**config.mk**
```make
export PLATFORM = asap7
export DESIGN_NAME = mesm6_ifetch
export DESIGN_NICKNAME = d
export VERILOG_FILES = /design/src/rtl/mesm6_ifetch.sv
export SDC_FILE = /design/constraint.sdc
export NUM_CORES = 1
export LEC_CHECK = 0
export ABC_AREA = 1
export BUFFER_PORTS_ARGS = -buffer_cell BUFx2_ASAP7_75t_R
export CAP_MARGIN = 10
export CORE_MARGIN = 2.5
export CORE_UTILIZATION = 31
export CORNER = WC
export DETAILED_ROUTE_END_ITERATION = 16
export SYNTH_ARGS = -nofsm -noshare
export SYNTH_HDL_FRONTEND = slang
export SYNTH_SLANG_ARGS = --single-unit
```
**constraint.sdc**
```tcl
# times in ps, capacitances in fF
create_clock -name clk -period 480 [get_ports clk]
set_input_delay 72 -clock clk [delete_from_list [all_inputs] [get_ports clk]]
set_output_delay 72 -clock clk [all_outputs]
set_load 1 [all_outputs]
```
**src/rtl/mesm6_ifetch.sv**
```systemverilog
// Instruction prefetch unit for the mesm6 core: fetches 48-bit words into a small queue
// and hands out 24-bit half-word opcodes, with flush/restart on redirect.
module mesm6_ifetch #(
  parameter int unsigned DEPTH    = 4,
  parameter logic [15:0] RESET_PC = 16'h0000
) (
  input  logic        clk,
  input  logic        reset,
  output logic        ibus_fetch,
  output logic [14:0] ibus_addr,
  input  logic [47:0] ibus_input,
  input  logic        ibus_done,
  input  logic        redirect,
  input  logic [15:0] redirect_pc,
  output logic        op_valid,
  input  logic        op_ready,
  output logic [23:0] opcode,
  output logic [15:0] op_pc
);

  localparam int unsigned PW = (DEPTH > 1) ? $clog2(DEPTH) : 1;
  localparam int unsigned CW = PW + 1;
  localparam logic [CW-1:0] DepthC = CW'(DEPTH);

  typedef enum logic [1:0] {StIdle, StFetch, StDrain} state_e;

  state_e        state_q, state_d;
  logic [47:0]   word_mem [DEPTH];
  logic [14:0]   addr_mem [DEPTH];
  logic [PW-1:0] rd_ptr_q, wr_ptr_q;
  logic [CW-1:0] count_q, count_d, free;
  logic [14:0]   fa_q, fa_d, drain_addr_q;
  logic          hp_q, hp_d;
  logic          consume, pop, push;

  assign consume = op_valid & op_ready & ~redirect;
  assign pop     = consume & hp_q;
  assign push    = (state_q == StFetch) & ibus_done & ~redirect;
  // Free slots including a pop happening this cycle.
  assign free    = DepthC - count_q + {{PW{1'b0}}, pop};

  always_ff @(posedge clk or negedge reset) begin
    if (!reset) begin
      state_q <= StIdle;
    end else begin
      state_q <= state_d;
    end
  end

  always_comb begin
    state_d = state_q;
    unique case (state_q)
      StIdle: begin
        if (!redirect && (free != '0)) state_d = StFetch;
      end
      StFetch: begin
        if (redirect) begin
          state_d = ibus_done ? StFetch : StDrain;
        end else if (ibus_done && (free <= CW'(1))) begin
          state_d = StIdle;
        end
      end
      StDrain: begin
        if (ibus_done) state_d = StFetch;
      end
      default: state_d = StIdle;
    endcase
  end

  always_comb begin
    ibus_fetch = (state_q != StIdle);
    // While draining, the bus keeps the stale address even though fa already moved on.
    ibus_addr  = (state_q == StDrain) ? drain_addr_q : fa_q;
    op_valid   = (count_q != '0);
    opcode     = hp_q ? word_mem[rd_ptr_q][23:0] : word_mem[rd_ptr_q][47:24];
    op_pc      = {addr_mem[rd_ptr_q], hp_q};
  end

  always_comb begin
    fa_d    = fa_q;
    hp_d    = hp_q;
    count_d = count_q;
    if (redirect) begin
      fa_d    = redirect_pc[15:1];
      hp_d    = redirect_pc[0];
      count_d = '0;
    end else begin
      if (push) fa_d = fa_q + 15'd1;
      if (consume) hp_d = ~hp_q;
      count_d = count_q + {{PW{1'b0}}, push} - {{PW{1'b0}}, pop};
    end
  end

  always_ff @(posedge clk or negedge reset) begin
    if (!reset) begin
      count_q      <= '0;
      fa_q         <= RESET_PC[15:1];
      hp_q         <= RESET_PC[0];
      rd_ptr_q     <= '0;
      wr_ptr_q     <= '0;
      drain_addr_q <= '0;
    end else begin
      count_q <= count_d;
      fa_q    <= fa_d;
      hp_q    <= hp_d;
      if (state_q == StFetch && redirect && !ibus_done) drain_addr_q <= fa_q;
      if (redirect) begin
        rd_ptr_q <= wr_ptr_q;
      end else begin
        if (pop) rd_ptr_q <= rd_ptr_q + PW'(1);
        if (push) wr_ptr_q <= wr_ptr_q + PW'(1);
      end
    end
  end

  always_ff @(posedge clk) begin
    if (push) begin
      word_mem[wr_ptr_q] <= ibus_input;
      addr_mem[wr_ptr_q] <= fa_q;
    end
  end

endmodule
```
==> results of run 1 <==
==> power breakdown <==
| part | internal, µW | switching [µW] | total (µW) |
|---|---|---|---|
| Combinational | 804 | 559 | 1360 |
| Sequential | 1050 | 186 | 1230 |
| Clock | 246 | 196 | 443 |
==> through the flow <==
| stage | power (µW) | area (µm²) | setup WS [ps] | setup TNS (ps) |
|---|---|---|---|---|
| 6_report | 3040 | 234.2 | -77.33 | -2598 |
| 5_1_grt | 3155 | 234.2 | -90.22 | -3491 |
| 4_1_cts | 3023 | 231.0 | -73.42 | -2452 |
| 3_5_place_dp | 2484 | 213.8 | 14.88 | 0 |
| 3_3_place_gp | 2477 | 213.8 | 19.06 | 0 |
| 2_1_floorplan | 2259 | 200.0 | 3.687 | 0 |
==> kinds of logic (layout without fill, tap and decap cells) <==
logic type / Yosys count / after routing
AND/OR/NAND/NOR: 390 / 390
XOR/XNOR: 5 / 5
adder cells (fa/ha/maj): 1 / 1
AO/OA/AOI/OAI: 637 / 637
buffers and inverters: 154 / 363
other: 1 / 40
flip-flops: 292 / 292
==> sequential cells by signal, summed over array words and instances (netlist names) <==
register      cells
word_mem        192
addr_mem         60
drain_addr_q     15
fa_q             15
count_q           3
rd_ptr_q          2
state_q           2
wr_ptr_q          2
hp_q              1
==> routing by layer <==
| layer | part of all wire | global-route usage |
|---|---|---|
| M2 | 0.42 | 0.1477 |
| M5 | 0.025 | 0.01013 |
| M3 | 0.45 | 0.1160 |
| M6 | 0 | 0 |
| M7 | 0 | 0 |
| M4 | 0.10 | 0.02455 |
==> worst max path at each step <==
stage                             to
after global placement    opcode[22]
after detailed placement  count_q[2]
after global routing      opcode[12]
final                     opcode[13]
after CTS                 opcode[13]
after floorplan           count_q[2]
==> worst max-delay path: cells and delay by family (launching register included) <==
family          cells  cell delay [ps]
buf+inv             3              132
flops               1               93
compound gates      4              128
==> cell usage after synthesis (3+ instances only) <==
master       count
BUFx2           78
XOR2x2           5
DFFHQNx1       252
AO21x1         357
INVx2            6
NOR2x1         155
AND3x1           6
INVx1           34
NAND3x1          5
DFFASRHQNx1     40
AOI21x1          7
BUFx6f          18
OAI21x1         38
NAND2x1        175
NAND2x2          3
NOR3x1           4
AO21x2          50
OA21x2         171
BUFx3           12
OR2x2            3
AOI22x1          4
AO22x1           4
BUFx4f           4
AND2x2          33
==> cell type report <==
| type | count | area, µm² | area share |
|---|---|---|---|
| inverters | 40 | 2.114 | 0.009026 |
| multi-input cells | 1033 | 98.47 | 0.4204 |
| tie cells | 40 | 1.750 | 0.007470 |
| well taps | 231 | 6.736 | 0.02876 |
| repair inverters | 1 | 0.08748 | 0.0003735 |
| flip-flops and latches | 292 | 88.65 | 0.3785 |
| repair buffers | 292 | 29.07 | 0.1241 |
| clock buffers | 28 | 7.217 | 0.03081 |
| clock inverters | 2 | 0.1312 | 0.0005602 |
==> repair_timing <==
action | CTS | global route
setup buffers | 10 | 2
endpoints found under the setup margin | 55 | 173
hold buffers | 64 | 0
endpoints found under the hold margin | 224 | 0
gates cloned | 10 | 4
pin swaps | 20 | 12
resized for setup | 108 | 54
==> flow_metrics.env, run 1 <==
export IMPL_vias=13851
export IMPL_fin_cells=1959
export IMPL_grt_pass1_wl_um=7285
export IMPL_grt_max_degree=43
export IMPL_numCtsBuffers=18
export IMPL_worstRegToRegCells=12
export IMPL_clockRootBuffer="BUFx8"
export IMPL_ys_seq_area_frac=0.4473
export IMPL_hold_viol=0
export IMPL_fin_skew_ps=10.83
export IMPL_drtAntennaViolNets=0
export IMPL_fin_nets=1788
export IMPL_cts_buffer_depth=3
export IMPL_slowest_stage="DFFASRHQNx1"
export IMPL_final_common_cell="AO21x1"
export IMPL_synth_area_per_cell_um2=0.1339
export IMPL_ir_drop_uv=3908
export IMPL_portBuffers=125
export IMPL_critPathKind="register to output port"
export IMPL_setup_violations=43
export IMPL_syn_cell_area_um2=198.2
export IMPL_dieArea_um2=917.2
export IMPL_synth_comb_area_leader="compound AO/OA/AOI/OAI gates"
export IMPL_synthXorXnorAreaFrac=0.004046
export IMPL_gp_congestion=0.5472
export IMPL_grt_pass1_vias=12525
export IMPL_p_leak_uw=2.715
export IMPL_area_growth_pct=18.18
export IMPL_crit_top_cell="AO21x1"
export IMPL_critPathRequiredTime_ps=408
export IMPL_clock_sinks=292
export IMPL_async_reset_ff_frac=0.1370
export IMPL_wl_m4_um=509
export IMPL_vias_per_cell=7.070
export IMPL_synth_seq_cells=292
export IMPL_synth_top_cell_area_share=0.3708
export IMPL_ys_types=35
export IMPL_max_slew_worst_pin_slew_ps=154.4
export IMPL_start_kind="register"
export IMPL_initial_core_util=0.3164
export IMPL_synthCells=1480
export IMPL_hold_path_startpoint="redirect_pc[10]"
export IMPL_rsz0062_at_grt="yes"
export IMPL_worst_slack_ps=-77.33
export IMPL_m3_length_um=2184
export IMPL_whs_endpoint="fa_q[9]"
export IMPL_layout_min_cycle_time_ps=557.3
export IMPL_crit_start="rd_ptr_q[1]"
export IMPL_dp_cells=1839
export IMPL_crit_arrival_ps=485
export IMPL_clk_pin_slew_ps=24
export IMPL_synth_adder_area_share=0.001030
export IMPL_clock_fmax_mhz=1794
export IMPL_holdPathStages=4
export IMPL_cap_violations=0
export IMPL_totalWireLength_um=4863
export IMPL_worstReg2RegStart="state_q[0]"
export IMPL_fin_util=0.3739
export IMPL_slew_headroom=0.5176
export IMPL_status="finished with violations"
export IMPL_overflow=0
export IMPL_synth_compound_area_frac=0.3086
export IMPL_rows=92
export IMPL_path_max_fanout=18
export IMPL_filler_cell_count=2908
export IMPL_wl_per_cell_um=2.482
export IMPL_yosysWarnings=1
export IMPL_crit_chain="BUFx10 > BUFx16f > AO21x1 > AO21x1 > OA21x2 > OAI21x1 > BUFx3"
export IMPL_track_usage=0.06121
export IMPL_rrSetupSlack_ps=-3
export IMPL_die_y_um=30.29
export IMPL_clk_latency_ps=124
export IMPL_r2r_end="count_q[2]"
export IMPL_dp_hpwl_um=3227
export IMPL_die_x_um=30.29
export IMPL_violations="setup timing"
export IMPL_critPathMaxStageDelay_ps=93
export IMPL_final_cell_mix="AO21x1, DFFHQNx1, BUFx2, OA21x2, NAND2x1"
export IMPL_yosys_area_share_simple=0.1774
export IMPL_tritoncts="done"
export IMPL_htree_levels=1
export IMPL_core_um2=626.4
export IMPL_synth_top_area_cell="DFFHQNx1"
export IMPL_drt_pass1_iterations=4
export IMPL_drive_gt1_frac=0.3600
export IMPL_cp_end_kind="output port"
export IMPL_min_period_over_period=1.161
export IMPL_synthFlopType="DFFHQNx1"
export IMPL_finalMaxSlewViolations=0
export IMPL_m2Wirelength_um=2047
export IMPL_hold_path_class="input pin to register"
export IMPL_ys_top_cells_by_area="DFFHQNx1, AO21x1, OA21x2"
export IMPL_drc=0
export IMPL_ios=126
export IMPL_diodes=0
export IMPL_hold_ws_ps=5.653
export IMPL_power_density_nw_per_um2=12980
export IMPL_first_iter_violations=220
Note: power is estimated with default switching activity, not from simulation.
==> inputs of run 2 (changes only) <==
--- a/config.mk
+++ b/config.mk
@@ -12,6 +12,8 @@
 export CORE_UTILIZATION = 31
 export CORNER = WC
 export DETAILED_ROUTE_END_ITERATION = 16
+export MAX_ROUTING_LAYER = M5
+export SLEW_MARGIN = 5
 export SYNTH_ARGS = -nofsm -noshare
 export SYNTH_HDL_FRONTEND = slang
 export SYNTH_SLANG_ARGS = --single-unit
==> constraint.sdc (replaced) <==
# times in ps, capacitances in fF
create_clock -name clk -period 480 [get_ports clk]
set_input_delay 72 -clock clk [delete_from_list [all_inputs] [get_ports clk]]
set_output_delay 72 -clock clk [all_outputs]
set_load 5 [all_outputs]
==> run 2 against run 1 <==
The run still ends with setup timing unresolved. Routed wire length fell by 0.29%. Final cell count is 0.77% higher. Sequential share of layout area is 0.12 points lower. Clock skew is 2.2 ps lower. Die area unchanged. Combinational power rose by 9%. Core utilization is 0.12 points higher. Fmax decreased by 3.3%. Worst hold slack got worse by 4.5 ps. Critical path type unchanged. Critical endpoint is now opcode[18]. Highest routed layer unchanged.
==> flow_metrics.env, run 2 (synthesis results as in run 1) <==
export IMPL_vias_per_cell=6.961
export IMPL_drt_pass1_iterations=4
export IMPL_largest_reg_flops=192
export IMPL_power_switching_share=0.3347
export IMPL_rsz0062_at_grt="yes"
export IMPL_busiest_layer="M2"
export IMPL_cp_end_kind="output port"
export IMPL_power_frac_clock=0.137
export IMPL_overflow=0
export IMPL_die_x_um=30.29
export IMPL_fin_util=0.3751
export IMPL_worstReg2RegStart="state_q[0]"
export IMPL_wl_per_cell_um=2.456
export IMPL_worstRegToRegCells=12
export IMPL_final_common_cell="AO21x1"
export IMPL_first_iter_violations=258
export IMPL_p_leak_uw=2.698
export IMPL_grtUsagem4=0.02069
export IMPL_vias=13742
export IMPL_clockRootBuffer="BUFx8"
export IMPL_use_m2=0.1517
export IMPL_area_growth_pct=18.55
export IMPL_drtAntennaViolNets=0
export IMPL_gp_congestion=0.5794
export IMPL_tns_ps=-3286
export IMPL_rows=92
export IMPL_tritoncts="done"
export IMPL_cp_endpoint="opcode[18]"
export IMPL_ir_drop_uv=3803
export IMPL_p_int_uw=2094
export IMPL_cap_violations=0
export IMPL_hold_viol=0
export IMPL_final_cell_mix="AO21x1, DFFHQNx1, BUFx2, OA21x2, NAND2x1"
export IMPL_layout_min_cycle_time_ps=576.6
export IMPL_dieArea_um2=917.2
export IMPL_htree_levels=1
export IMPL_drive_gt1_frac=0.3632
export IMPL_grt_max_degree=45
export IMPL_crit_start="rd_ptr_q[1]"
export IMPL_cts_buffer_depth=3
export IMPL_numCtsBuffers=18
export IMPL_start_kind="register"
export IMPL_power_density_nw_per_um2=13410
export IMPL_diodes=0
export IMPL_clock_fmax_mhz=1734
export IMPL_fin_skew_ps=8.670
export IMPL_path_max_fanout=19
export IMPL_min_period_over_period=1.201
export IMPL_fin_cells=1974
export IMPL_ios=126
export IMPL_track_usage=0.07969
export IMPL_critPathRequiredTime_ps=408
export IMPL_clock_sinks=292
export IMPL_rrSetupSlack_ps=-7
export IMPL_grt_pass1_wl_um=7285
export IMPL_dp_cells=1834
export IMPL_m3_usage=0.1150
export IMPL_status="finished with violations"
export IMPL_top_regs="word_mem x192, addr_mem x60"
export IMPL_fin_nets=1801
export IMPL_slew_headroom=0.3545
export IMPL_clk_latency_ps=125
export IMPL_p_switching_uw=1054
export IMPL_dp_hpwl_um=3233
export IMPL_comb_power_share=0.471
export IMPL_crit_arrival_ps=505
export IMPL_hold_path_class="input pin to asynchronous set/reset pin"
export IMPL_grt_pass1_vias=12641
export IMPL_core_um2=626.4
export IMPL_hold_ws_ps=1.184
export IMPL_drc=0
export IMPL_regMostFlops="word_mem"
export IMPL_setup_violations=55
export IMPL_portBuffers=125
export IMPL_seqPwrFrac=0.392
export IMPL_initial_core_util=0.3164
export IMPL_clk_pin_slew_ps=23
export IMPL_violations="setup timing"
export IMPL_finalPower_uw=3151
export IMPL_max_slew_worst_pin_slew_ps=206.6
export IMPL_r2r_end="count_q[2]"
export IMPL_die_y_um=30.29
export IMPL_totalWireLength_um=4849
export IMPL_worst_slack_ps=-96.58
export IMPL_critPathKind="register to output port"
export IMPL_finalMaxSlewViolations=0
[run 2: repair_timing]
action | CTS | global route
cloned | 10 | 3
hold buffers | 69 | 2
setup endpoints to repair | 55 | 239
setup buffers | 14 | 10
pin swaps | 10 | 26
endpoints found under the hold margin | 232 | 2
gates resized for setup | 152 | 35
[run 2: stage by stage]
stage | cell area [µm²] | worst slack [ps]
after floorplan | 200.0 | -13.32
after global placement | 213.5 | 15.78
after detailed placement | 213.5 | 10.03
after CTS | 232.4 | -97.92
after global routing | 235.0 | -112.9
final | 235.0 | -96.58
[run 2: cell type report]
cell class | instances | area, µm²
clock buffer | 30 | 6.882
clock inverter | 2 | 0.4520
fill | 2975 | 391.4
inverter | 40 | 2.070
multi-input combinational | 1034 | 98.52
sequential | 292 | 88.65
tap | 231 | 6.736
tie | 40 | 1.750
timing repair buffer | 303 | 29.70
timing repair inverter | 2 | 0.2187
[run 2: power by group through the flow]
stage | registers (µW) | logic, µW | clock network [µW]
6_report | 1240 | 1480 | 432
5_1_grt | 1250 | 1560 | 455
4_1_cts | 1230 | 1470 | 439
3_5_place_dp | 1250 | 1340 | 0
3_3_place_gp | 1250 | 1340 | 0
2_1_floorplan | 1230 | 1140 | 0
[run 2: worst min-delay path by stage]
stage                   start               end  cells past startpoint
2_1_floorplan           reset        count_q[0]                      0
3_3_place_gp         fa_q[12]          fa_q[12]                      1
3_5_place_dp         fa_q[12]          fa_q[12]                      1
4_1_cts        redirect_pc[6]           fa_q[5]                      3
5_1_grt                 reset  drain_addr_q[10]                      2
6_report                reset  drain_addr_q[10]                      2
[run 2: critical path, stage by stage, from the launching register on]
cell	delay, ps
DFFASRHQNx1	105
BUFx3	50
BUFx16f	39
AO21x1	37
AO21x1	35
AO21x1	40
OAI21x1	18
BUFx3	48
[run 2: routing by layer]
metal	wire length, µm	vias up	part of all wire
M3	2178	652	0.45
M4	474	73	0.098
M5	128	0	0.026
M7	0	-	0
M1	-	5432	-
M2	2067	7585	0.43
M6	0	0	0
==> inputs of run 3 (changes only) <==
--- a/config.mk
+++ b/config.mk
@@ -12,6 +12,7 @@
 export CORE_UTILIZATION = 31
 export CORNER = WC
 export DETAILED_ROUTE_END_ITERATION = 16
+export HOLD_SLACK_MARGIN = 10.0
 export MAX_ROUTING_LAYER = M5
 export SLEW_MARGIN = 5
 export SYNTH_ARGS = -nofsm -noshare
==> run 3 against run 2 <==
The run still ends with setup timing unresolved. Sequential share of layout area decreased by 0.55 points. Worst hold slack better by 13 ps. First-iteration DRC count is 7.4% lower. Clock power about the same. Total power up 0.27%. Cell area rose by 1.5%.
==> flow_metrics.env, run 3 (synthesis results as in run 1) <==
export IMPL_status="finished with violations"
export IMPL_violations="setup timing"
export IMPL_die_y_um=30.29
export IMPL_whs_endpoint="word_mem[2][43]"
export IMPL_htree_levels=1
export IMPL_worst_path_buf_inv=4
export IMPL_filler_cell_count=3002
export IMPL_r2r_end="count_q[2]"
export IMPL_core_um2=626.4
export IMPL_rrSetupSlack_ps=-8
export IMPL_crit_arrival_ps=501
export IMPL_regArea_um2=88.65
export IMPL_setup_violations=55
export IMPL_final_cell_mix="AO21x1, DFFHQNx1, BUFx2, OA21x2, NAND2x1"
export IMPL_die_x_um=30.29
export IMPL_path_max_fanout=23
export IMPL_crit_chain="BUFx6f > INVx11 > BUFx12f > AO21x1 > AO21x1 > AO21x1 > OAI21x1 > BUFx3"
export IMPL_first_iter_violations=239
export IMPL_vias_per_cell=6.887
export IMPL_rows=92
export IMPL_hold_path_class="input pin to register"
export IMPL_slowest_stage="DFFASRHQNx1"
export IMPL_wl_per_cell_um=2.430
export IMPL_dieArea_um2=917.2
export IMPL_slew_headroom=0.3703
export IMPL_hold_viol=0
export IMPL_worstRegToRegCells=12
export IMPL_area_growth_pct=20.30
export IMPL_ios=126
export IMPL_fin_skew_ps=8.924
export IMPL_min_period_over_period=1.194
export IMPL_grt_pass1_wl_um=7380
export IMPL_drive_gt1_frac=0.3795
export IMPL_overflow=0
export IMPL_clk_pin_slew_ps=25
export IMPL_start_kind="register"
export IMPL_diodes=0
export IMPL_max_slew_worst_pin_slew_ps=201.5
export IMPL_drc=0
export IMPL_layout_min_cycle_time_ps=573.2
export IMPL_drt_pass1_iterations=4
export IMPL_multi_input_area_um2=98.52
export IMPL_clk_latency_ps=125
export IMPL_fin_cells=2020
export IMPL_clock_sinks=292
export IMPL_rsz0062_at_grt="yes"
export IMPL_grt_pass1_vias=12857
export IMPL_cp_end_kind="output port"
export IMPL_gp_congestion=0.5794
export IMPL_crit_top_cell="AO21x1"
export IMPL_portBuffers=125
export IMPL_critPathRequiredTime_ps=408
export IMPL_cap_violations=0
export IMPL_initial_core_util=0.3164
export IMPL_grt_max_degree=45
export IMPL_holdPathStages=3
export IMPL_cts_buffer_depth=3
export IMPL_drtAntennaViolNets=0
export IMPL_ir_drop_uv=3800
export IMPL_fin_nets=1847
export IMPL_p_leak_uw=2.744
export IMPL_vias=13912
export IMPL_totalWireLength_um=4909
export IMPL_worst_slack_ps=-93.18
export IMPL_hold_ws_ps=14.21
export IMPL_critPathKind="register to output port"
export IMPL_clock_fmax_mhz=1745
export IMPL_largest_reg_flops=192
export IMPL_dp_hpwl_um=3233
export IMPL_dp_cells=1834
export IMPL_track_usage=0.08069
export IMPL_tritoncts="done"
export IMPL_numCtsBuffers=18
export IMPL_hold_path_startpoint="ibus_input[43]"
export IMPL_regMostFlops="word_mem"
export IMPL_clockRootBuffer="BUFx8"
export IMPL_top_regs="word_mem x192, addr_mem x60"
export IMPL_final_common_cell="AO21x1"
export IMPL_finalMaxSlewViolations=0
export IMPL_critPathTopFamily="buffers and inverters"
export IMPL_worstReg2RegStart="state_q[0]"
export IMPL_power_density_nw_per_um2=13250
export IMPL_critPathMaxStageDelay_ps=99
[run 3: what timing repair did]
item / 4_1_cts / 5_1_grt
setup buffers: 14 / 9
endpoints found under the hold margin: 233 / 22
cloned: 10 / 4
endpoints found under the setup margin: 55 / 238
gates resized for setup: 152 / 35
hold buffers: 105 / 12
pin swaps: 10 / 27
[run 3: worst register-to-register path, stage by stage, from the launching register on]
cell         delay [ps]
DFFASRHQNx1          99
INVx2                29
BUFx6f               30
AND3x4               39
NAND2x2              24
INVx2                25
XOR2x2               47
AND2x4               32
INVx4                12
FAx1                 33
NAND2x1              28
AND2x2               32
OA21x2               31
[run 3: worst max path at each step]
stage / from / to / depth (start not counted)
final: rd_ptr_q[1] / opcode[2] / 8
after global routing: rd_ptr_q[1] / opcode[0] / 7
after CTS: rd_ptr_q[1] / opcode[0] / 7
after detailed placement: rd_ptr_q[1] / opcode[15] / 8
after global placement: rd_ptr_q[1] / opcode[15] / 8
after floorplan: count_q[1] / count_q[2] / 12
[run 3: cell type report]
class                           count  area share
Clock buffer                       30     0.02886
Clock inverter                      2    0.001896
Inverter                           40    0.008683
Multi-Input combinational cell   1034      0.4132
Sequential cell                   292      0.3718
Tap cell                          231     0.02825
Tie cell                           40    0.007338
Timing Repair Buffer              349      0.1390
Timing Repair inverter              2   0.0009784
[run 3: metal layers]
layer  global-route usage  part of all wire  wire [µm]  vias up
M1                      -                 -          -     5524
M2                 0.1531              0.42       2081     7643
M3                 0.1175              0.45       2222      674
M4                0.02011             0.099        485       71
M5                0.01116             0.024        120        0
M6                      -                 0          0        0
M7                      -                 0          0        -
[run 3: metrics by stage]
stage	setup TNS [ps]	instance area, µm²	total power [µW]	setup slack (ps)	utilization
6_report	-3262	238.4	3159	-93.18	0.3806
3_5_place_dp	0	213.5	2594	10.03	0.3408
4_1_cts	-3360	235.0	3147	-97.92	0.3752
5_1_grt	-4334	238.4	3276	-111.3	0.3806
2_1_floorplan	-13.32	200.0	2369	-13.32	-
3_3_place_gp	0	213.5	2587	15.78	0.3408
[run 3: where the power goes]
group | switching [µW] | internal, µW | total [µW]
registers | 189 | 1050 | 1240
clock network | 200 | 232 | 432
logic | 669 | 820 | 1490
total | 1060 | 2100 | 3160
